The PDK used here is ASAP7 with modified .lib files: the timing, capacitance and power values were changed, while the .lef, .gds and wire RC files are unchanged. All results below are for the modified .lib, and differ from what the original PDK gives.

[config.mk]
export PLATFORM = asap7
export DESIGN_NAME = rggen_register_bus_arbiter
export DESIGN_NICKNAME = d
export VERILOG_FILES = /design/src/rtl/rggen_register_bus_arbiter.sv
export SDC_FILE = /design/constraint.sdc
export NUM_CORES = 1
export LEC_CHECK = 0
export BC_NLDM_LIB_FILES = /design/modified/asap7sc7p5t_AO_RVT_FF_nldm_211120.lib /design/modified/asap7sc7p5t_INVBUF_RVT_FF_nldm_220122.lib /design/modified/asap7sc7p5t_OA_RVT_FF_nldm_211120.lib /design/modified/asap7sc7p5t_SIMPLE_RVT_FF_nldm_211120.lib /design/modified/asap7sc7p5t_SEQ_RVT_FF_nldm_220123.lib
export CORE_UTILIZATION = 53
export CORNER = BC
export DETAILED_ROUTE_END_ITERATION = 7
export DONT_BUFFER_PORTS = 1
export HOLD_SLACK_MARGIN = 2.0
export PLACE_DENSITY = 0.71
export SYNTH_ARGS = -nofsm -noshare
export SYNTH_HDL_FRONTEND = slang
export SYNTH_SLANG_ARGS = --single-unit
[constraint.sdc]
# times in ps, capacitances in fF
create_clock -name i_clk -period 308 [get_ports i_clk]
set_clock_uncertainty 20 [all_clocks]
set_input_delay 30.8 -clock i_clk [delete_from_list [all_inputs] [get_ports i_clk]]
set_output_delay 30.8 -clock i_clk [all_outputs]
set_load 3 [all_outputs]
[src/rtl/rggen_register_bus_arbiter.sv]
// Round-robin arbiter sharing one rggen register bus among HOSTS requesters.
// Define RGGEN_BUS_ARBITER_TIMEOUT_EN to end a stalled access with SLVERR after TIMEOUT_CYCLES.
module rggen_register_bus_arbiter #(
  parameter int unsigned HOSTS          = 2,
  parameter int unsigned ADDRESS_WIDTH  = 8,
  parameter int unsigned BUS_WIDTH      = 32,
  parameter int unsigned TIMEOUT_CYCLES = 256
) (
  input  logic                           i_clk,
  input  logic                           i_rst_n,
  input  logic [HOSTS-1:0]               i_host_valid,
  input  logic [2*HOSTS-1:0]             i_host_access,
  input  logic [ADDRESS_WIDTH*HOSTS-1:0] i_host_address,
  input  logic [BUS_WIDTH*HOSTS-1:0]     i_host_write_data,
  input  logic [(BUS_WIDTH/8)*HOSTS-1:0] i_host_strobe,
  output logic [HOSTS-1:0]               o_host_ready,
  output logic [2*HOSTS-1:0]             o_host_status,
  output logic [BUS_WIDTH*HOSTS-1:0]     o_host_read_data,
  output logic [HOSTS-1:0]               o_grant,
  output logic                           o_bus_valid,
  output logic [1:0]                     o_bus_access,
  output logic [ADDRESS_WIDTH-1:0]       o_bus_address,
  output logic [BUS_WIDTH-1:0]           o_bus_write_data,
  output logic [BUS_WIDTH/8-1:0]         o_bus_strobe,
  input  logic                           i_bus_ready,
  input  logic [1:0]                     i_bus_status,
  input  logic [BUS_WIDTH-1:0]           i_bus_read_data
);

  localparam int unsigned STROBE_WIDTH = BUS_WIDTH / 8;
  localparam int unsigned PTR_WIDTH    = (HOSTS > 1) ? $clog2(HOSTS) : 1;

  typedef enum logic {
    IDLE,
    BUSY
  } state_e;

  state_e                   state_q;
  state_e                   state_d;
  logic [PTR_WIDTH-1:0]     ptr_q;
  logic [PTR_WIDTH-1:0]     ptr_d;
  logic [PTR_WIDTH-1:0]     owner_q;
  logic [PTR_WIDTH-1:0]     owner_d;
  logic [PTR_WIDTH-1:0]     pick;
  logic [PTR_WIDTH-1:0]     cand;
  logic                     any_valid;
  logic [HOSTS-1:0]         grant_q;
  logic [HOSTS-1:0]         grant_d;
  logic                     load;
  logic                     done;
  logic                     timeout;
  logic [1:0]               done_status;
  logic [BUS_WIDTH-1:0]     done_read_data;

  logic [1:0]               access_q;
  logic [ADDRESS_WIDTH-1:0] address_q;
  logic [BUS_WIDTH-1:0]     write_data_q;
  logic [STROBE_WIDTH-1:0]  strobe_q;

  logic [1:0]               host_access     [HOSTS];
  logic [ADDRESS_WIDTH-1:0] host_address    [HOSTS];
  logic [BUS_WIDTH-1:0]     host_write_data [HOSTS];
  logic [STROBE_WIDTH-1:0]  host_strobe     [HOSTS];

  // Per-host slicing of the flat request/response buses
  for (genvar g = 0; g < HOSTS; g++) begin : g_host
    assign host_access[g]     = i_host_access[2*g +: 2];
    assign host_address[g]    = i_host_address[ADDRESS_WIDTH*g +: ADDRESS_WIDTH];
    assign host_write_data[g] = i_host_write_data[BUS_WIDTH*g +: BUS_WIDTH];
    assign host_strobe[g]     = i_host_strobe[STROBE_WIDTH*g +: STROBE_WIDTH];

    assign o_host_ready[g]                         = done && (owner_q == PTR_WIDTH'(g));
    assign o_host_status[2*g +: 2]                 = o_host_ready[g] ? done_status : 2'b00;
    assign o_host_read_data[BUS_WIDTH*g +: BUS_WIDTH] = o_host_ready[g] ? done_read_data : '0;
  end

  // A watchdog expiry reports SLVERR with zero data; a real ready always wins
  assign done_status    = i_bus_ready ? i_bus_status : 2'b10;
  assign done_read_data = i_bus_ready ? i_bus_read_data : '0;

  // First requester at or after the round-robin pointer
  always_comb begin
    pick      = ptr_q;
    cand      = '0;
    any_valid = 1'b0;
    for (int unsigned i = 0; i < HOSTS; i++) begin
      cand = PTR_WIDTH'((32'(ptr_q) + i) % HOSTS);
      if (!any_valid && i_host_valid[cand]) begin
        any_valid = 1'b1;
        pick      = cand;
      end
    end
  end

  always_ff @(posedge i_clk) begin
    if (!i_rst_n) begin
      state_q <= IDLE;
      ptr_q   <= '0;
      owner_q <= '0;
      grant_q <= '0;
    end else begin
      state_q <= state_d;
      ptr_q   <= ptr_d;
      owner_q <= owner_d;
      grant_q <= grant_d;
    end
  end

  always_comb begin
    state_d = state_q;
    ptr_d   = ptr_q;
    owner_d = owner_q;
    grant_d = grant_q;
    load    = 1'b0;
    done    = 1'b0;
    case (state_q)
      IDLE: begin
        if (any_valid) begin
          state_d = BUSY;
          owner_d = pick;
          grant_d = HOSTS'(1) << pick;
          load    = 1'b1;
        end
      end
      BUSY: begin
        if (i_bus_ready || timeout) begin
          done    = 1'b1;
          state_d = IDLE;
          grant_d = '0;
          ptr_d   = (32'(owner_q) == HOSTS - 1) ? '0 : owner_q + PTR_WIDTH'(1);
        end
      end
      default: state_d = IDLE;
    endcase
  end

  // Registered bus payload, frozen for the whole BUSY phase
  always_ff @(posedge i_clk) begin
    if (!i_rst_n) begin
      access_q     <= '0;
      address_q    <= '0;
      write_data_q <= '0;
      strobe_q     <= '0;
    end else if (load) begin
      access_q     <= host_access[pick];
      address_q    <= host_address[pick];
      write_data_q <= host_write_data[pick];
      strobe_q     <= host_strobe[pick];
    end
  end

`ifdef RGGEN_BUS_ARBITER_TIMEOUT_EN
  localparam int unsigned COUNT_WIDTH = $clog2(TIMEOUT_CYCLES);

  logic [COUNT_WIDTH-1:0] count_q;

  always_ff @(posedge i_clk) begin
    if (!i_rst_n) begin
      count_q <= '0;
    end else if (load) begin
      count_q <= '0;
    end else if ((state_q == BUSY) && !i_bus_ready) begin
      count_q <= count_q + COUNT_WIDTH'(1);
    end
  end

  assign timeout = (state_q == BUSY) && !i_bus_ready &&
                   (count_q == COUNT_WIDTH'(TIMEOUT_CYCLES - 1));
`else
  logic unused_timeout_cycles;
  assign unused_timeout_cycles = ^32'(TIMEOUT_CYCLES);
  assign timeout               = 1'b0;
`endif

  assign o_grant          = grant_q;
  assign o_bus_valid      = (state_q == BUSY);
  assign o_bus_access     = access_q;
  assign o_bus_address    = address_q;
  assign o_bus_write_data = write_data_q;
  assign o_bus_strobe     = strobe_q;

endmodule

[asap7_excerpts/config.mk]
# Excerpt of asap7/config.mk
# The design's config.mk overrides what is set with ?=.
export DONT_USE_CELLS          = *x1p*_ASAP7* *xp*_ASAP7*
export DONT_USE_CELLS          += SDF* ICG*
export PLACE_DENSITY ?= 0.60
export MIN_ROUTING_LAYER       ?= M2
export MIN_CLK_ROUTING_LAYER   ?= M4
export MAX_ROUTING_LAYER       ?= M7
[asap7_excerpts/tech.lef]
# Excerpt of asap7/lef/asap7_tech_1x_201209.lef
LAYER M1
  TYPE ROUTING ;
  DIRECTION VERTICAL ;
  PITCH 0.036 ;
  WIDTH 0.018 ;
END M1
LAYER M2
  TYPE ROUTING ;
  DIRECTION HORIZONTAL ;
  WIDTH 0.018 ;
  PITCH 0.045 0.036 ;
END M2
LAYER M3
  TYPE ROUTING ;
  DIRECTION VERTICAL ;
  PITCH 0.036 ;
  WIDTH 0.018 ;
END M3
LAYER M4
  TYPE ROUTING ;
  DIRECTION HORIZONTAL ;
  PITCH 0.048 ;
  WIDTH 0.024 ;
END M4
LAYER M5
  TYPE ROUTING ;
  DIRECTION VERTICAL ;
  PITCH 0.048 ;
  WIDTH 0.024 ;
END M5
LAYER M6
  TYPE ROUTING ;
  DIRECTION HORIZONTAL ;
  PITCH 0.064 ;
  WIDTH 0.032 ;
END M6
LAYER M7
  TYPE ROUTING ;
  DIRECTION VERTICAL ;
  PITCH 0.064 ;
  WIDTH 0.032 ;
  TYPE ROUTING ;
  DIRECTION VERTICAL ;
END M7
# Excerpt of asap7/lef/asap7sc7p5t_28_R_1x_220121a.lef
SITE asap7sc7p5t
  CLASS CORE ;
  SIZE 0.054 BY 0.270 ;
END asap7sc7p5t
[asap7_excerpts/setRC.tcl]
# Excerpt of asap7/setRC.tcl
# kohm/um and fF/um, for estimates until the routed wires are extracted.
set_layer_rc -layer M2 -resistance 4.62311E-02 -capacitance 1.84542E-01
set_layer_rc -layer M3 -resistance 3.63251E-02 -capacitance 1.53955E-01
set_layer_rc -layer M4 -resistance 2.03083E-02 -capacitance 1.89434E-01
set_layer_rc -layer M5 -resistance 1.93005E-02 -capacitance 1.71593E-01
set_layer_rc -layer M6 -resistance 1.18619E-02 -capacitance 1.76146E-01
set_layer_rc -layer M7 -resistance 1.25311E-02 -capacitance 1.47030E-01
set_wire_rc -signal -resistance 3.23151E-02 -capacitance 1.73323E-01
set_wire_rc -clock -resistance 5.13971E-02 -capacitance 1.44549E-01
[asap7_excerpts/modified/cells.lib]
/* modified .lib (not the original values) */
/* An excerpt, not the whole library; the values are the modified ones that the flow read. It holds,
   for a selection of cell families, the type with the most total area after synthesis (run 1). It
   also covers part of the worst setup path after layout (run 1). Delay tables are given for some
   arcs of that path, cut to the rows and columns near its slews and loads. The other tables are
   samples, cut to their first index points. All files have the units and conditions of the first.
   Everything else is left out. */
/* /design/modified/asap7sc7p5t_AO_RVT_FF_nldm_211120.lib (modified) */
library (asap7sc7p5t_AO_RVT_FF_nldm_211120) {
  delay_model : table_lookup;
  capacitive_load_unit (1,ff);
  leakage_power_unit : "1pW";
  time_unit : "1ps";
  voltage_unit : "1V";
  nom_voltage : 0.77;
  lu_table_template (delay_template_7x7_x1) {
    variable_1 : input_net_transition;
    variable_2 : total_output_net_capacitance;
  }
  power_lut_template (power_template_7x7_x1) {
    variable_1 : input_transition_time;
    variable_2 : total_output_net_capacitance;
  }
  cell (AO222x2_ASAP7_75t_R) {
    area : 0.17496;
    leakage_power () {
      value : 95.4489;
    }
    pin (Y) {
      direction : output;
      function : "(A1 * A2) + (B1 * B2) + (C1 * C2)";
      timing () {
        related_pin : "A1";
        timing_sense : positive_unate;
        timing_type : combinational;
        cell_rise (delay_template_7x7_x1) {
          index_1 ("5, 10");
          index_2 ("1.44, 2.88");
          values ( \
            "21.4016, 24.5439", \
            "22.8916, 26.0215" \
          );
        }
      }
      internal_power () {
        related_pin : "C2";
        when : "(!A1 * !A2 * !B1 * !B2 * C1)";
        rise_power (power_template_7x7_x1) {
          index_1 ("5, 10");
          index_2 ("1.44, 2.88");
          values ( \
            "0.239207, 0.248026", \
            "0.234158, 0.24282" \
          );
        }
      }
    }
    pin (A1) {
      direction : input;
      capacitance : 0.70381;
    }
    pin (A2) {
      direction : input;
      capacitance : 0.664556;
    }
    pin (B1) {
      direction : input;
      capacitance : 0.699399;
    }
    pin (B2) {
      direction : input;
      capacitance : 0.646025;
    }
    pin (C1) {
      direction : input;
      capacitance : 0.750217;
    }
    pin (C2) {
      direction : input;
      capacitance : 0.700756;
    }
  }
}
/* /design/modified/asap7sc7p5t_INVBUF_RVT_FF_nldm_220122.lib (modified) */
library (asap7sc7p5t_INVBUF_RVT_FF_nldm_211120) {
  lu_table_template (delay_template_7x7_x1) {
    variable_1 : input_net_transition;
    variable_2 : total_output_net_capacitance;
  }
  cell (BUFx10_ASAP7_75t_R) {
    area : 0.20412;
    pin (Y) {
      direction : output;
      function : "A";
      timing () {
        related_pin : "A";
        timing_sense : positive_unate;
        timing_type : combinational;
        cell_fall (delay_template_7x7_x1) {
          index_1 ("20, 40");
          index_2 ("23.04, 46.08, 92.16");
          values ( \
            "28.1743, 34.771, 47.05", \
            "34.3716, 41.0381, 53.3172" \
          );
        }
      }
    }
    pin (A) {
      direction : input;
      capacitance : 1.62919;
    }
  }
  cell (BUFx12f_ASAP7_75t_R) {
    area : 0.26244;
    leakage_power () {
      value : 558.39;
    }
    pin (Y) {
      direction : output;
      function : "A";
    }
    pin (A) {
      direction : input;
      capacitance : 3.17414;
    }
  }
  cell (INVx1_ASAP7_75t_R) {
    area : 0.04374;
    leakage_power () {
      value : 19.5697;
    }
    pin (Y) {
      direction : output;
      function : "!A";
    }
    pin (A) {
      direction : input;
      capacitance : 0.861482;
    }
  }
  cell (INVx3_ASAP7_75t_R) {
    area : 0.0729;
    pin (Y) {
      direction : output;
      function : "!A";
      timing () {
        related_pin : "A";
        timing_sense : negative_unate;
        timing_type : combinational;
        cell_fall (delay_template_7x7_x1) {
          index_1 ("20, 40");
          index_2 ("5.76, 11.52");
          values ( \
            "19.4366, 28.0765", \
            "24.9695, 36.4827" \
          );
        }
      }
    }
    pin (A) {
      direction : input;
      capacitance : 2.46891;
    }
  }
}
/* /design/modified/asap7sc7p5t_OA_RVT_FF_nldm_211120.lib (modified) */
library (asap7sc7p5t_OA_RVT_FF_nldm_211120) {
  lu_table_template (delay_template_7x7_x1) {
    variable_1 : input_net_transition;
    variable_2 : total_output_net_capacitance;
  }
  cell (OA21x2_ASAP7_75t_R) {
    area : 0.10206;
    leakage_power () {
      value : 65.1162;
    }
    pin (Y) {
      direction : output;
      function : "(A1 * B) + (A2 * B)";
      timing () {
        related_pin : "A1";
        timing_sense : positive_unate;
        timing_type : combinational;
        cell_rise (delay_template_7x7_x1) {
          index_1 ("5, 10, 20");
          index_2 ("1.44, 2.88");
          values ( \
            "24.617, 28.5999", \
            "26.9172, 30.9011", \
            "31.3273, 35.2702" \
          );
        }
      }
    }
    pin (A1) {
      direction : input;
      capacitance : 0.525603;
    }
    pin (A2) {
      direction : input;
      capacitance : 0.551216;
    }
    pin (B) {
      direction : input;
      capacitance : 0.540873;
    }
  }
}
/* /design/modified/asap7sc7p5t_SIMPLE_RVT_FF_nldm_211120.lib (modified) */
library (asap7sc7p5t_SIMPLE_RVT_FF_nldm_250407) {
  lu_table_template (delay_template_7x7) {
    variable_1 : input_net_transition;
    variable_2 : total_output_net_capacitance;
  }
  power_lut_template (power_template_7x7) {
    variable_1 : input_transition_time;
    variable_2 : total_output_net_capacitance;
  }
  cell (AND2x2_ASAP7_75t_R) {
    area : 0.08748;
    cell_leakage_power : 53.0059;
    leakage_power () {
      value : 53.0059;
    }
    pin (Y) {
      direction : output;
      function : "(A * B)";
      internal_power () {
        related_pin : "B";
        rise_power (power_template_7x7) {
          index_1 ("5, 10");
          index_2 ("1.44, 2.88, 5.76");
          values ( \
            "0.843112, 0.871267, 0.898366", \
            "0.830363, 0.854973, 0.884814" \
          );
        }
      }
    }
    pin (A) {
      direction : input;
      capacitance : 0.689943;
    }
    pin (B) {
      direction : input;
      capacitance : 0.703953;
    }
  }
  cell (AND2x4_ASAP7_75t_R) {
    area : 0.1458;
    pin (Y) {
      direction : output;
      function : "(A * B)";
      timing () {
        related_pin : "A";
        timing_sense : positive_unate;
        timing_type : combinational;
        cell_fall (delay_template_7x7) {
          index_1 ("20, 40, 80");
          index_2 ("2.88, 5.76");
          values ( \
            "25.8268, 28.8147", \
            "32.676, 35.8008", \
            "42.4119, 45.7737" \
          );
        }
      }
    }
    pin (A) {
      direction : input;
      capacitance : 1.37651;
    }
    pin (B) {
      direction : input;
      capacitance : 1.32651;
    }
  }
  cell (MAJx2_ASAP7_75t_R) {
    area : 0.13122;
    cell_leakage_power : 74.1345;
    leakage_power () {
      value : 74.1345;
    }
    pin (Y) {
      direction : output;
      function : "(A * B) + (A * C) + (B * C)";
      timing () {
        related_pin : "A";
        timing_sense : positive_unate;
        timing_type : combinational;
        cell_rise (delay_template_7x7) {
          index_1 ("5, 10, 20");
          index_2 ("1.44, 2.88");
          values ( \
            "18.5878, 21.4636", \
            "20.2033, 23.0747", \
            "23.399, 26.2618" \
          );
        }
      }
    }
    pin (A) {
      direction : input;
      capacitance : 0.798708;
    }
    pin (B) {
      direction : input;
      capacitance : 1.51335;
    }
    pin (C) {
      direction : input;
      capacitance : 1.30324;
    }
  }
  cell (NAND2x1_ASAP7_75t_R) {
    area : 0.08748;
    cell_leakage_power : 37.9719;
    leakage_power () {
      value : 37.9719;
    }
    pin (Y) {
      direction : output;
      function : "(!A) + (!B)";
    }
    pin (A) {
      direction : input;
      capacitance : 1.17609;
    }
    pin (B) {
      direction : input;
      capacitance : 1.1778;
    }
  }
  cell (NAND2x2_ASAP7_75t_R) {
    area : 0.1458;
    pin (Y) {
      direction : output;
      function : "(!A) + (!B)";
      timing () {
        related_pin : "B";
        timing_sense : negative_unate;
        timing_type : combinational;
        cell_rise (delay_template_7x7) {
          index_1 ("40, 80");
          index_2 ("2.88, 5.76");
          values ( \
            "25.8255, 34.6519", \
            "35.0294, 46.6185" \
          );
        }
      }
    }
    pin (A) {
      direction : input;
      capacitance : 2.28801;
    }
    pin (B) {
      direction : input;
      capacitance : 2.42172;
    }
  }
  cell (NOR2x1_ASAP7_75t_R) {
    area : 0.08748;
    cell_leakage_power : 22.4777;
    leakage_power () {
      value : 22.4777;
    }
    pin (Y) {
      direction : output;
      function : "(!A * !B)";
    }
    pin (A) {
      direction : input;
      capacitance : 0.958707;
    }
    pin (B) {
      direction : input;
      capacitance : 0.971687;
    }
  }
  cell (NOR2x2_ASAP7_75t_R) {
    area : 0.1458;
    pin (Y) {
      direction : output;
      function : "(!A * !B)";
      timing () {
        related_pin : "B";
        timing_sense : negative_unate;
        timing_type : combinational;
        cell_fall (delay_template_7x7) {
          index_1 ("10, 20, 40");
          index_2 ("2.88, 5.76");
          values ( \
            "12.2184, 16.9067", \
            "15.3655, 20.9432", \
            "19.4846, 26.7768" \
          );
        }
      }
    }
    pin (A) {
      direction : input;
      capacitance : 1.85531;
    }
    pin (B) {
      direction : input;
      capacitance : 1.95939;
    }
  }
  cell (OR3x1_ASAP7_75t_R) {
    area : 0.08748;
    cell_leakage_power : 37.1314;
    leakage_power () {
      value : 37.1314;
    }
    pin (Y) {
      direction : output;
      function : "(A) + (B) + (C)";
      timing () {
        related_pin : "A";
        timing_sense : positive_unate;
        timing_type : combinational;
        cell_rise (delay_template_7x7) {
          index_1 ("5, 10, 20");
          index_2 ("0.72, 1.44");
          values ( \
            "13.3806, 16.1686", \
            "15.2655, 18.057", \
            "17.8402, 20.6719" \
          );
        }
      }
    }
    pin (A) {
      direction : input;
      capacitance : 0.562178;
    }
    pin (B) {
      direction : input;
      capacitance : 0.527341;
    }
    pin (C) {
      direction : input;
      capacitance : 0.55579;
    }
  }
}
/* /design/modified/asap7sc7p5t_SEQ_RVT_FF_nldm_220123.lib (modified) */
library (asap7sc7p5t_SEQ_RVT_FF_nldm_220123) {
  lu_table_template (delay_template_7x7) {
    variable_1 : input_net_transition;
    variable_2 : total_output_net_capacitance;
  }
  power_lut_template (passive_power_template_7x1) {
    variable_1 : input_transition_time;
  }
  cell (DFFHQNx1_ASAP7_75t_R) {
    area : 0.2916;
    leakage_power () {
      value : 85.8979;
    }
    pin (QN) {
      direction : output;
      function : "IQN";
      timing () {
        related_pin : "CLK";
        timing_sense : non_unate;
        timing_type : rising_edge;
        cell_rise (delay_template_7x7) {
          index_1 ("10, 20, 40, 80");
          index_2 ("1.44, 2.88, 5.76, 11.52");
          values ( \
            "42.4812, 48.4794, 58.5302, 76.0988", \
            "45.3475, 51.3378, 61.3677, 78.9204", \
            "49.4306, 55.4188, 65.4475, 82.9999", \
            "54.7367, 60.7261, 70.7563, 88.2976" \
          );
        }
      }
    }
    pin (CLK) {
      direction : input;
      capacitance : 0.579431;
      internal_power () {
        when : "(!D * !QN)";
        fall_power (passive_power_template_7x1) {
          index_1 ("5, 10");
          values ( \
            "1.08031, 1.07159" \
          );
        }
      }
    }
    pin (D) {
      direction : input;
      capacitance : 0.689698;
    }
    ff (IQN,IQNN) {
      clocked_on : "CLK";
      next_state : "!D";
    }
  }
}
Results with the modified .lib:
# [After elaboration in Yosys (flattened, before gate mapping)]
# Index checks and enable logic that the tools add are counted.
[totals] latchBits=0 out_inout_bits=119 mem_bits_ro=0 ramBits=0 inputBits=131 ff_bits=51 word_cells=61 memories=0
[classes] n_shift=1 n_mux=35 n_addsub=2 n_eq_ne=2 bitwise_logic=3 div=0 mul=0 magnitude_cmp=3 n_reduce_logical=7
[op_table] cell="32-bit 2-to-1 mux" count=6
[op_table] cell="8-bit 2-to-1 mux" count=3
[op_table] cell="2-bit 2-to-1 mux" count=8
[op_table] cell="1-bit 2-to-1 mux" count=13
[op_table] cell="4-bit 2-to-1 mux" count=3
[op_table] cell="2-bit AND reduction" count=3
[op_table] cell="1-bit by 2-bit less-than comparator with 1-bit output, second input constant" count=2
[op_table] cell="2-bit != test, second input constant" count=2
[op_table] cell="2-bit case mux with 2 select lines" count=1
[op_table] cell="1-bit logical AND" count=3
[op_table] cell="1-bit adder, second input constant" count=2
[op_table] cell="2-bit greater-or-equal comparator, second input constant" count=1
[op_table] cell="1-bit NOT" count=2
[op_table] cell="1-bit NOT with 2-bit output" count=1
[op_table] cell="1-bit case mux with 2 select lines" count=1
[op_table] cell="1-bit by 1-bit left shift with 2-bit output, first input constant" count=1
[op_table] cell="1-bit zero test" count=1

# [Longest topological paths before layout]
# Gate-level depths: netlist (run 1).
[depth] depth_word=10 depth_mapped=6 mapped_depth_nobuf=4

# [Worst setup path after synthesis (run 1)]
# Ideal clock, no wire load.
[synth_path] kind="register to output" start="register state_q, in the netlist o_bus_valid" end="output o_host_read_data[34]" arrival_time_ps=198.0 setup_slack_ps=59.2 required_time_ps=257.2 path_stages_with_launch=6 n_path_buf=1 path_cell_list="DFFHQNx1 -> INVx3 -> NAND2x1 -> NOR2x2 -> BUFx2 -> AND2x2"
[synth_via] elab_chain_cells=3
[synth_lines] element="from (decl)" line_no="38" source="state_e state_q;"
[synth_lines] element="from (signal assigned)" line_no="102" source="state_q <= state_d;"
[synth_lines] element="1-bit 2-to-1 mux" line_no="116" source="case (state_q)"
[synth_lines] element="1-bit logical AND" line_no="72" source="assign o_host_ready[g] = done && (owner_q == PTR_WIDTH'(g));"
[synth_lines] element="32-bit 2-to-1 mux" line_no="74" source="assign o_host_read_data[BUS_WIDTH*g +: BUS_WIDTH] = o_host_ready[g] ? done_read_data : '0;"
[synth_lines] element="to (decl)" line_no="18" source="output logic [BUS_WIDTH*HOSTS-1:0] o_host_read_data,"
# Every way passes these cells.

# [Worst setup path after layout (run 1)]
[layout_path] start="register state_q, in the netlist o_bus_valid" end="output o_host_status[3]"
[layout_via] elab_chain_cells=3
[layout_lines] element="1-bit 2-to-1 mux" line_no="116"
[layout_lines] element="1-bit logical AND" line_no="72"
[layout_lines] element="2-bit 2-to-1 mux" line_no="73" source="assign o_host_status[2*g +: 2] = o_host_ready[g] ? done_status : 2'b00;"
[layout_lines] element="to (decl)" line_no="17" source="output logic [2*HOSTS-1:0] o_host_status,"
# Every way passes these cells.

# [Use of the excerpt's cells after synthesis (run 1)]
[synth_cells_by_type] cell="DFFHQNx1" count=51 area_um2=14.872
[synth_cells_by_type] cell="AND2x2" count=75 area_um2=6.561
[synth_cells_by_type] cell="AO222x2" count=36 area_um2=6.299
[synth_cells_by_type] cell="AND2x4" count=29 area_um2=4.228
[synth_cells_by_type] cell="INVx1" count=49 area_um2=2.143
[synth_cells_by_type] cell="OR3x1" count=20 area_um2=1.750
[synth_cells_by_type] cell="OA21x2" count=14 area_um2=1.429
[synth_cells_by_type] cell="BUFx12f" count=5 area_um2=1.312
[synth_cells_by_type] cell="MAJx2" count=2 area_um2=0.262
[synth_cells_by_type] cell="NOR2x1" count=3 area_um2=0.262
[synth_cells_by_type] cell="INVx3" count=2 area_um2=0.146
[synth_cells_by_type] cell="NOR2x2" count=1 area_um2=0.146
[synth_cells_by_type] cell="NAND2x1" count=1 area_um2=0.087
[synth_cells_by_type] cell="types not in the excerpt (8)" count=42 area_um2=3.645
[synth_cells_by_type] cell="total" count=330 area_um2=43.142

# [Cell delays on the worst setup path of the routed design (run 1)]
# Loads are pin plus wire capacitance. Wire resistance can move a delay away from a plain table lookup.
[layout_path_start] kind="register to output" launch_clock_arrival_ps=48.1
[layout_path_arcs] cell="DFFHQNx1" pins="CLK->QN" edge_in_out="rise->rise" input_wire_delay_ps=0.0 in_slew_ps=39.5 load_fF=3.84 arc_delay_ps=58.5
[layout_path_arcs] cell="INVx3" pins="A->Y" edge_in_out="rise->fall" input_wire_delay_ps=0.3 in_slew_ps=35.3 load_fF=10.23 arc_delay_ps=31.1
[layout_path_arcs] cell="NAND2x2" pins="B->Y" edge_in_out="fall->rise" input_wire_delay_ps=1.5 in_slew_ps=45.6 load_fF=3.28 arc_delay_ps=28.3
[layout_path_arcs] cell="NOR2x2" pins="B->Y" edge_in_out="rise->fall" input_wire_delay_ps=0.2 in_slew_ps=32.6 load_fF=3.12 arc_delay_ps=18.4
[layout_path_arcs] cell="BUFx10" pins="A->Y" edge_in_out="fall->fall" input_wire_delay_ps=0.3 in_slew_ps=25.0 load_fF=27.45 arc_delay_ps=27.8
[layout_path_arcs] cell="AND2x4" pins="A->Y" edge_in_out="fall->fall" input_wire_delay_ps=7.5 in_slew_ps=33.0 load_fF=3.19 arc_delay_ps=30.5
[layout_path_end] arrival_time_ps=252.7 required_time_ps=257.2 setup_slack_ps=4.5

Results with the modified .lib:
==> results.md, run 1 <==
* CP cell instances: INVx3 > NAND2x2 > NOR2x2 > BUFx10 > AND2x4
* Core area at 79.9 sq um
* Area Growth Syn to Fin at 32.0%
* Setup tns final at 0 ps
* RD Place Congestion at 0.583
* Horiz. Die Dim at 11.0 um
* H-tree depth at 2
* Seq/Total Area, Yosys at 0.345
* Worst skew pair latency at 48 ps
* TritonCTS Buffers at 5
* Clk sinks at 51
* Starting density of the core at 0.540
* Critical path fanouts, max at 19
* Placement-stage cell area at 42.7 sq um
* Port bufs at 0
* Max Cap Viol at 0
* Post-synth net total at 461
* Most frequent cells in the layout: BUFx2, AND2x4, DFFHQNx1, INVx1, AND2x2
* Slew Viols, Final at 0
* Drt drc at 0
* Vias in the first global route at 3488
* CTS tree: built
* Hold Vio Cnt, Final at 0
* Layout fillers at 350
* Layout cell share with drive strength beyond 1 at 0.708
* WL M2 at 370 um
* FF+latch count, synth at 51
* Hold_ws at 7.21 ps
* RSZ-0062 raised after global routing: yes
* Post-synthesis instance total at 330
* Slew headroom at 0.245
* Wirelength, routed at 1.28 mm
* Unique cell type count in the Yosys netlist at 21
* WP data arrival at 253 ps
* Clk Tree Root Cell: BUFx2
* Mapped Area at 43.1 sq um
* Reg2reg setup slack at 23 ps
* Final cell count without fillers at 539
* Startpoint Class: flip-flop
* Worst hold path class: in2reg
* Sequential Area at 14.9 sq um
* Vias at 3844
* PwrDens at 15300 mW/mm^2
* Slowest cell delay on critical path at 59 ps
* Die area at 121 sq um
* Number of diodes at 0
* Critical path's top delay family: simple AND/OR/NAND/NOR gates
* Pre-antenna DRT Iters at 4
* Crit path buffers/inverters at 2
* DPL Wire Length at 804 um
* Placed insts at 377
* M4 WL at 214 um
* GRT Util Overall at 0.109
* Synth warn at 1
* Fmax at 3.29 GHz
* Die H at 11.0 um
* Reg clk slew, reported paths at 40 ps
* Cell area after layout at 56.9 sq um
* Kind of end point of the critical path: primary output
* First-pass GRT wire length at 1.70 mm
* Number of nets with antenna violations after routing at 0
* Setup CP Type: reg2out
* Vias per Instance at 7.13
* Ports at 250
* Period utilization at 0.985
* Post-DR wirelength/cell at 2.38 um
* Final Net Count at 603
* Syn avg cell area at 0.131 sq um
* Core Rows at 33
* Maximum clock path buffer count at 2
* Multi-input logic area at 24.8 sq um
* Slew @ Worst Pin at 242 ps
* Post-layout min period at 304 ps
* Setup violators final at 0
* Total grt overflow at 0
* Data required time at the worst endpoint at 257 ps
* Wire length on M3 at 546 um
* Final core occ at 0.713
* Largest net degree at the start of global routing at 52
* Critical-path top delay cell: DFFHQNx1
* Peak VDD IR at 5680 uV
* DRT iter0 DRCs at 84
* Leak Pwr at 27.6 nW
* Most common cell after layout, fill and taps aside: BUFx2
* Status: completed
## final timing paths
kind / startpoint / endpoint / depth (start not counted)
min reg2reg: o_grant[0]$_SDFFE_PN0P_ / o_grant[0]$_SDFFE_PN0P_ / 2
min: i_host_valid[1] / o_bus_valid$_SDFF_PN0_ / 3
max reg2reg: o_bus_valid$_SDFF_PN0_ / o_bus_access[0]$_SDFFE_PN0P_ / 7
max: o_bus_valid$_SDFF_PN0_ / o_host_status[3] / 5
## final cells by class
type,count,share of cell area
Inverter,52,0.0417
Tap cell,66,0.0338
Clock inverter,1,0.00102
Clock buffer,7,0.0133
Sequential cell,51,0.261
Timing Repair Buffer,162,0.214
Multi-Input combinational cell,200,0.435
## per-stage QoR
step                total power, W  setup WS, ps
floorplan                 0.000627          59.2
global placement          0.000614          58.0
detailed placement        0.000614          55.0
CTS                       0.000835          1.08
global route              0.000889         -3.13
finish                    0.000871          4.49
## sequential cells by signal, indices dropped and copies added (netlist names)
register	flops
ptr_q	1
owner_q	1
o_grant	2
o_bus_strobe	4
o_bus_write_data	32
o_bus_access	2
o_bus_valid	1
o_bus_address	8
## routing by layer
layer | track usage | up-vias | share of wire
M1 | - | 1396 | -
M2 | 0.209 | 1864 | 0.29
M3 | 0.184 | 412 | 0.43
M4 | 0.0719 | 172 | 0.17
M5 | 0.0778 | 0 | 0.12
M6 | 0 | 0 | 0
M7 | 0 | - | 0
## cell usage after synthesis
cell type | number | share of area
INVx4 | 1 | 0.0020
NOR2x2 | 1 | 0.0034
DFFHQNx1 | 51 | 0.34
NOR2x1 | 3 | 0.0061
AND2x2 | 75 | 0.15
OA21x2 | 14 | 0.033
INVx1 | 49 | 0.050
AO222x2 | 36 | 0.15
OR3x2 | 1 | 0.0024
AND3x1 | 12 | 0.024
MAJx2 | 2 | 0.0061
OR3x1 | 20 | 0.041
AO21x1 | 3 | 0.0061
NAND2x1 | 1 | 0.0020
OA211x2 | 3 | 0.0081
BUFx2 | 17 | 0.029
BUFx6f | 2 | 0.0068
BUFx3 | 3 | 0.0061
INVx3 | 2 | 0.0034
BUFx12f | 5 | 0.030
AND2x4 | 29 | 0.098
## cells by family (layout without fill, tap and decap cells)
group	count (synthesis)	in the layout	synth area share
AOI/OAI and AO/OA	56	56	0.193
adders and majority gates	2	2	0.00608
buffers and inverters	79	222	0.127
DFF	51	51	0.345
and+or+nand+nor	142	142	0.329
## tightest hold or removal path, delay by kind of cell
kind | cells | cell delay (ps)
buffers and inverters | 1 | 14
and+or+nand+nor | 2 | 46
## timing repair
action / 4_1_cts / 5_1_grt
gates cloned: 0 / 1
resized for setup: 2 / 39
endpoints found under the hold margin: 51 / 14
setup buffers: 0 / 1
setup endpoints to repair: 34 / 68
hold buffers: 101 / 51
pin swaps: 0 / 2
## power breakdown
group	switching, W	internal [W]	leakage [nW]
registers	0.00000891	0.000410	4.70
clock network	0.0000895	0.0000767	0.648
logic	0.000119	0.000167	22.3
total	0.000218	0.000654	27.6
No activity file was read; power rests on OpenSTA's default activity.
==> run 2: changes to the inputs <==
--- a/config.mk
+++ b/config.mk
@@ -12,6 +12,7 @@
 export DONT_BUFFER_PORTS = 1
 export HOLD_SLACK_MARGIN = 2.0
 export PLACE_DENSITY = 0.71
+export REMOVE_ABC_BUFFERS = 1
 export SYNTH_ARGS = -nofsm -noshare
 export SYNTH_HDL_FRONTEND = slang
 export SYNTH_SLANG_ARGS = --single-unit
Results with the modified .lib:
==> run 2 against run 1 <==
Compared with the run above:
- highest routed layer unchanged
- sequential share of layout area down 0.40 points
- combinational power up 2%
- wire length up 5.9%
- critical path depth unchanged
- the run now ends with negative setup slack unresolved
- via count up 0.42%
- worst hold slack worse by 0.40 ps
- flip-flop and latch count unchanged
- register-to-register slack worse by 5 ps
==> results.md, run 2 (synthesis gave the netlist of run 1 again) <==
* Pre-antenna DRT Iters at 4 (unchanged)
* Leak Pwr at 28.4 nW (was 27.6 nW)
* Worst skew pair latency at 49 ps (was 48 ps)
* Setup ws final at -1.16 ps (was 4.49 ps)
* Post-layout min period at 309 ps (was 304 ps)
* RSZ-0062 raised after global routing: yes (unchanged)
* RD Place Congestion at 0.529 (was 0.583)
* H-tree depth at 2 (unchanged)
* R2R Path Start: o_bus_valid$_SDFF_PN0_ (unchanged)
* Largest net degree at the start of global routing at 52 (unchanged)
* Drt drc at 0 (unchanged)
* Post-DR wirelength/cell at 2.53 um (was 2.38 um)
* Total Power at 0.000861 W (was 0.000871 W)
* Reg2reg setup slack at 18 ps (was 23 ps)
* Vias at 3860 (was 3844)
* Vias per Instance at 7.19 (was 7.13)
* Total grt overflow at 0 (unchanged)
* Worst hold path class: in2reg (unchanged)
* Clk Tree Root Cell: BUFx2 (unchanged)
* Number of diodes at 0 (unchanged)
* Failing checks: negative setup slack
* GRT Util Overall at 0.116 (was 0.109)
* DRT iter0 DRCs at 83 (was 84)
* Critical path fanouts, max at 19 (unchanged)
* Reg clk slew, reported paths at 43 ps (was 40 ps)
* Most frequent cells in the layout: BUFx2, AND2x4, DFFHQNx1, INVx1, AO222x2 (was BUFx2, AND2x4, DFFHQNx1, INVx1, AND2x2)
* Area Growth Syn to Fin at 34.1% (was 32.0%)
* Period utilization at 1.00 (was 0.985)
* Core area at 79.9 sq um (unchanged)
* Max Cap Viol at 0 (unchanged)
* DPL Wire Length at 795 um (was 804 um)
* Fmax at 3.23 GHz (was 3.29 GHz)
* First-pass GRT wire length at 1.79 mm (was 1.70 mm)
* Die area at 121 sq um (unchanged)
* Port bufs at 0 (unchanged)
* Most common cell after layout, fill and taps aside: BUFx2 (unchanged)
* Final cell count without fillers at 537 (was 539)
* Die H at 11.0 um (unchanged)
* Vias in the first global route at 3471 (was 3488)
* Slew headroom at 0.294 (was 0.245)
* CTS tree: built (unchanged)
* Status: complete, but fails checks (was completed)
* Starting density of the core at 0.540 (unchanged)
* Setup violators final at 4 (was 0)
* TritonCTS Buffers at 5 (unchanged)
* Peak VDD IR at 3530 uV (was 5680 uV)
* Maximum clock path buffer count at 2 (unchanged)
* Setup tns final at -2.73 ps (was 0 ps)
* Layout cell share with drive strength beyond 1 at 0.707 (was 0.708)
* Ports at 250 (unchanged)
* Startpoint Class: flip-flop (unchanged)
* Setup CP Type: reg2out (unchanged)
* Clk sinks at 51 (unchanged)
* Crit. Startpoint: o_bus_valid$_SDFF_PN0_ (unchanged)
* Multi-input logic area at 25.6 sq um (was 24.8 sq um)
* Kind of end point of the critical path: primary output (unchanged)
* Critical Path End: o_host_read_data[54] (was o_host_status[3])
* Max FFs per register at 32 (unchanged)
* Slew Viols, Final at 0 (unchanged)
* Sequential Area at 14.9 sq um (unchanged)
* Slew @ Worst Pin at 226 ps (was 242 ps)
* Worst R2R Path Depth at 7 (unchanged)
* Layout fillers at 361 (was 350)
* Hold Vio Cnt, Final at 0 (unchanged)
* Wirelength, routed at 1.36 mm (was 1.28 mm)
* Final Net Count at 601 (was 603)
* Core Rows at 33 (unchanged)
* Placed insts at 375 (was 377)
* Reg-to-Reg End: o_bus_write_data[9]$_SDFFE_PN0P_ (was o_bus_access[0]$_SDFFE_PN0P_)
* Number of nets with antenna violations after routing at 0 (unchanged)
* PwrDens at 14900 mW/mm^2 (was 15300 mW/mm^2)
* Horiz. Die Dim at 11.0 um (unchanged)
* Data required time at the worst endpoint at 257 ps (about the same)
* WP data arrival at 258 ps (was 253 ps)
[run 2: changes by cell type in the layout (fill, tap and decap cells not counted)]
cell	before	now
AND2x2	42	27
AND2x4	62	77
BUFx10	1	0
BUFx2	158	157
BUFx3	7	3
BUFx4f	1	0
BUFx6f	0	2
BUFx8	1	3
INVx6	0	1
[run 2: how the worst min path moves through the flow]
stage,from,endpoint,slack (ps),cells past startpoint
floorplan,i_rst_n,o_bus_valid$_SDFF_PN0_,13,1
global placement,i_rst_n,o_bus_write_data[26]$_SDFFE_PN0P_,21,1
detailed placement,i_rst_n,o_bus_write_data[26]$_SDFFE_PN0P_,22,1
CTS,i_host_write_data[12],o_bus_write_data[12]$_SDFFE_PN0P_,-19,2
global route,i_host_address[15],o_bus_address[7]$_SDFFE_PN0P_,5,4
finish,i_host_write_data[54],o_bus_write_data[22]$_SDFFE_PN0P_,7,4
[run 2: worst max-delay path: stages (launching register included)]
cell,delay [ps]
DFFHQNx1,57
INVx3,30
NAND2x2,32
NOR2x2,23
BUFx16f,25
AND2x4,31
[run 2: per-stage QoR]
stage / utilization / setup WS (ps) / instance area [sq um] / hold slack (ps)
finish: 0.724 / -1.16 / 57.8 / 6.81
global route: 0.724 / -8.53 / 57.8 / 4.84
CTS: 0.656 / 1.82 / 52.4 / -19.3
detailed placement: 0.533 / 36.4 / 42.6 / 21.5
global placement: 0.533 / 41.1 / 42.6 / 20.8
floorplan: - / 5.53 / 40.0 / 12.6
[run 2: routing by layer]
layer / routed length, um / GRT usage / vias to the layer above
M6: 0 / 0 / 0
M5: 132 / 0.0621 / 0
M7: 0 / 0 / -
M4: 235 / 0.0828 / 146
M1: - / - / 1392
M3: 607 / 0.214 / 438
M2: 384 / 0.216 / 1884
[run 2: final cells by class]
| cell class | instances | share of cell area |
|---|---|---|
| Multi-Input combinational cell | 200 | 0.443 |
| Sequential cell | 51 | 0.257 |
| Timing Repair Buffer | 160 | 0.213 |
| Inverter | 52 | 0.0411 |
| Tap cell | 66 | 0.0333 |
| Clock buffer | 6 | 0.00933 |
| Clock inverter | 2 | 0.00302 |
[run 2: where the power goes]
| group | internal, W | switching (W) | total, W | leakage, nW |
|---|---|---|---|---|
| combinational | 0.000170 | 0.000122 | 0.000292 | 23.2 |
| clock | 0.0000554 | 0.0000952 | 0.000151 | 0.474 |
| sequential | 0.000410 | 0.00000878 | 0.000419 | 4.70 |
[run 2: timing repair]
action                                 CTS  global route
setup endpoints to repair               60            68
pin swaps                                2            13
resized for setup                       33            29
hold buffers                           101            51
endpoints found under the hold margin   51            14
gates cloned                             0             1
setup buffers                            1             0
==> run 3: changes to the inputs <==
--- a/config.mk
+++ b/config.mk
@@ -5,6 +5,7 @@
 export SDC_FILE = /design/constraint.sdc
 export NUM_CORES = 1
 export LEC_CHECK = 0
+export ABC_AREA = 1
 export BC_NLDM_LIB_FILES = /design/modified/asap7sc7p5t_AO_RVT_FF_nldm_211120.lib /design/modified/asap7sc7p5t_INVBUF_RVT_FF_nldm_220122.lib /design/modified/asap7sc7p5t_OA_RVT_FF_nldm_211120.lib /design/modified/asap7sc7p5t_SIMPLE_RVT_FF_nldm_211120.lib /design/modified/asap7sc7p5t_SEQ_RVT_FF_nldm_220123.lib
 export CORE_UTILIZATION = 53
 export CORNER = BC
@@ -13,6 +14,7 @@
 export HOLD_SLACK_MARGIN = 2.0
 export PLACE_DENSITY = 0.71
 export REMOVE_ABC_BUFFERS = 1
+export SLEW_MARGIN = 20
 export SYNTH_ARGS = -nofsm -noshare
 export SYNTH_HDL_FRONTEND = slang
 export SYNTH_SLANG_ARGS = --single-unit
Results with the modified .lib:
==> run 3 against run 2 <==
Compared with the run above:
- power rose by 4.7%
- synthesized cell count up 26%
- non-clock buffer count rose by 68
- setup slack improved by 10 ps
- highest routed layer unchanged
- the flow finishes with violations (negative hold slack)
==> results.md, run 3 <==
* Status: complete, but fails checks (unchanged)
* Failing checks: negative hold slack (was negative setup slack)
* Vias in the first global route at 4010 (was 3471)
* Top-area cell type share of the netlist area at 0.319 (was 0.345)
* DRT iter0 DRCs at 65 (was 83)
* First-pass GRT wire length at 1.97 mm (was 1.79 mm)
* Port bufs at 0 (unchanged)
* Setup violators final at 0 (was 4)
* M4 WL at 214 um (was 235 um)
* Post-layout min period at 299 ps (was 309 ps)
* Wirelength, routed at 1.44 mm (was 1.36 mm)
* Pre-antenna DRT Iters at 4 (unchanged)
* Hold Vio Cnt, Final at 20 (was 0)
* Unique cell type count in the Yosys netlist at 16 (was 21)
* Data required time at the worst endpoint at 257 ps (about the same)
* Worst hold path class: in2reg (unchanged)
* Vias per Instance at 6.70 (was 7.19)
* Core Rows at 35 (was 33)
* Reg clk slew, reported paths at 41 ps (was 43 ps)
* Setup CP Type: reg2out (unchanged)
* GRT Util Overall at 0.113 (was 0.116)
* Most frequent cells in the layout: BUFx2, AOI21x1, INVx1, DFFHQNx1, NAND2x1 (was BUFx2, AND2x4, DFFHQNx1, INVx1, AO222x2)
* RSZ-0062 raised after global routing: no (was yes)
* Uppermost routed layer: M5 (unchanged)
* Area Growth Syn to Fin at 35.9% (was 34.1%)
* Wire length on M3 at 662 um (was 607 um)
* Ports at 250 (unchanged)
* Worst R2R Path Depth at 8 (was 7)
* WL M2 at 438 um (was 384 um)
* Fmax at 3.34 GHz (was 3.23 GHz)
* Peak VDD IR at 5150 uV (was 3530 uV)
* Clk sinks at 51 (unchanged)
* CTS tree: built (unchanged)
* FF+latch count, synth at 51 (unchanged)
* Syn avg cell area at 0.116 sq um (was 0.131 sq um)
* Core area at 89.8 sq um (was 79.9 sq um)
* Post-DR wirelength/cell at 2.09 um (was 2.53 um)
* Yosys top cell by area: AOI21x1 (was DFFHQNx1)
* Hold_ws at -18.5 ps (was 6.81 ps)
* Max FFs per register at 32 (unchanged)
* Period utilization at 0.971 (was 1.00)
* Most numerous cell in the Yosys netlist: AOI21x1 (was AND2x2)
* Vias at 4604 (was 3860)
* Clk Tree Root Cell: BUFx2 (unchanged)
* Leak Pwr at 29.9 nW (was 28.4 nW)
* Mapped Area at 48.3 sq um (was 43.1 sq um)
* Cell area after layout at 65.6 sq um (was 57.8 sq um)
* PwrDens at 13700 mW/mm^2 (was 14900 mW/mm^2)
* Post-synthesis instance total at 416 (was 330)
* Seq/Total Area, Yosys at 0.308 (was 0.345)
* Kind of end point of the critical path: primary output (unchanged)
* RD Place Congestion at 0.573 (was 0.529)
* Maximum clock path buffer count at 2 (unchanged)
* Drt drc at 0 (unchanged)
* Die H at 11.5 um (was 11.0 um)
* Layout cell share with drive strength beyond 1 at 0.459 (was 0.707)
* Critical-path top delay cell: DFFHQNx2 (was DFFHQNx1)
* Ys flop type: DFFHQNx1 (unchanged)
* Slew Viols, Final at 0 (unchanged)
* Slowest cell delay on critical path at 62 ps (was 57 ps)
* Worst skew pair latency at 48 ps (was 49 ps)
* Number of diodes at 0 (unchanged)
* Number of nets with antenna violations after routing at 0 (unchanged)
* Placement-stage cell area at 48.8 sq um (was 42.6 sq um)
* Starting density of the core at 0.537 (was 0.540)
* Total grt overflow at 0 (unchanged)
* TritonCTS Buffers at 5 (unchanged)
* Most common cell after layout, fill and taps aside: BUFx2 (unchanged)
* Max Cap Viol at 0 (unchanged)
* Critical path fanouts, max at 35 (was 19)
* Die area at 133 sq um (was 121 sq um)
* DPL Wire Length at 901 um (was 795 um)
* Slew headroom at 0.500 (was 0.294)
* Commonest cells post-synth: AOI21x1, INVx1, DFFHQNx1, NAND2x1, AND2x2 (was AND2x2, DFFHQNx1, INVx1, AO222x2, AND2x4)
* Fraction of registers with async set/reset at 0 (unchanged)
* Slew @ Worst Pin at 160 ps (was 226 ps)
* H-tree depth at 2 (unchanged)
* CP cell instances: NOR2x2 > BUFx4 > NAND2x2 > INVx1 > BUFx3 (was INVx3 > NAND2x2 > NOR2x2 > BUFx16f > AND2x4)
* Worst hold stages at 3 (was 4)
* Setup tns final at 0 ps (was -2.73 ps)
* Dominant cells by area after synthesis: AOI21x1, DFFHQNx1, NAND2x1, AND2x2, AND3x1 (was DFFHQNx1, AND2x2, AO222x2, AND2x4, INVx1)
* Largest net degree at the start of global routing at 40 (was 52)
* Post-CTS setup buffer count at 0 (was 1)
* Horiz. Die Dim at 11.5 um (was 11.0 um)
* WP data arrival at 248 ps (was 258 ps)
* Startpoint Class: flip-flop (unchanged)
* Synth warn at 1 (unchanged)
* Final Net Count at 747 (was 601)
run 3: cell types whose count changed in the layout (fill, tap and decap cells not counted), sizes merged, moves of 4 or more:
| cell | delta |
|---|---|
| AO21 | +8 |
| INV | +5 |
| OA21 | -12 |
| NAND2 | +46 |
| AOI21 | +132 |
| NOR2 | +4 |
| AND3 | +20 |
| OR3 | -21 |
| BUF | +69 |
| AND2 | -70 |
| AO222 | -36 |
run 3: layer usage:
metal | vias up | global-route usage
M4 | 155 | 0.0792
M5 | 0 | 0.0489
M2 | 2287 | 0.225
M7 | - | 0
M3 | 423 | 0.204
M1 | 1739 | -
M6 | 0 | 0
run 3: cell families after synthesis:
logic type | count (synthesis) | share of synthesized area
AO/OA/AOI/OAI | 148 | 0.354
AND/OR/NAND/NOR | 121 | 0.222
buffers and inverters | 94 | 0.111
flip-flops | 51 | 0.308
adder cells (fa/ha/maj) | 2 | 0.00544
run 3: layout make-up:
| type | count | area, sq um |
|---|---|---|
| clock inverters | 1 | 0.0583 |
| well taps | 70 | 2.04 |
| flip-flops and latches | 51 | 14.9 |
| fillers | 434 | 24.2 |
| inverters | 58 | 2.62 |
| multi-input cells | 272 | 28.3 |
| repair buffers | 228 | 17.0 |
| clock buffers | 7 | 0.758 |
run 3: power by group:
| group | internal, W | total (W) | leakage (nW) | switching [W] |
|---|---|---|---|---|
| clock network | 0.0000769 | 0.000170 | 0.648 | 0.0000927 |
| logic | 0.000143 | 0.000303 | 24.5 | 0.000159 |
| registers | 0.000410 | 0.000429 | 4.72 | 0.0000190 |
| total | 0.000631 | 0.000902 | 29.9 | 0.000271 |
run 3: what timing repair did:
action / 4_1_cts / 5_1_grt
gates cloned: 1 / 0
endpoints found under the hold margin: 48 / 48
resized for setup: 2 / 1
endpoints found under the setup margin: 35 / 1
hold buffers: 101 / 115
run 3: worst paths after layout:
kind / start / to / slack, ps
setup / recovery: o_bus_valid$_SDFF_PN0_ / o_host_ready[0] / 9
hold / removal: i_host_write_data[47] / o_bus_write_data[15]$_SDFFE_PN0P_ / -18
setup reg to reg: ptr_q$_SDFFE_PN0P_ / o_bus_write_data[22]$_SDFFE_PN0P_ / 20
hold reg to reg: ptr_q$_SDFFE_PN0P_ / ptr_q$_SDFFE_PN0P_ / 43
run 3: worst max-delay path: cells and delay by family (launching register included):
| kind | cells | cell delay [ps] |
|---|---|---|
| flip-flops | 1 | 62 |
| buffers and inverters | 3 | 82 |
| AND/OR/NAND/NOR | 2 | 51 |
run 3: through the flow:
step                 util  worst slack, ps  hold WS [ps]  power (W)  cells
finish              0.731             8.79         -18.5   0.000902    687
floorplan               -             -287          15.6   0.000634    380
global route        0.731             1.56         -20.5   0.000920    687
detailed placement  0.544             55.7          16.4   0.000627    462
CTS                 0.637             8.93         -36.8   0.000841    572
global placement    0.544             58.4          16.3   0.000625    462
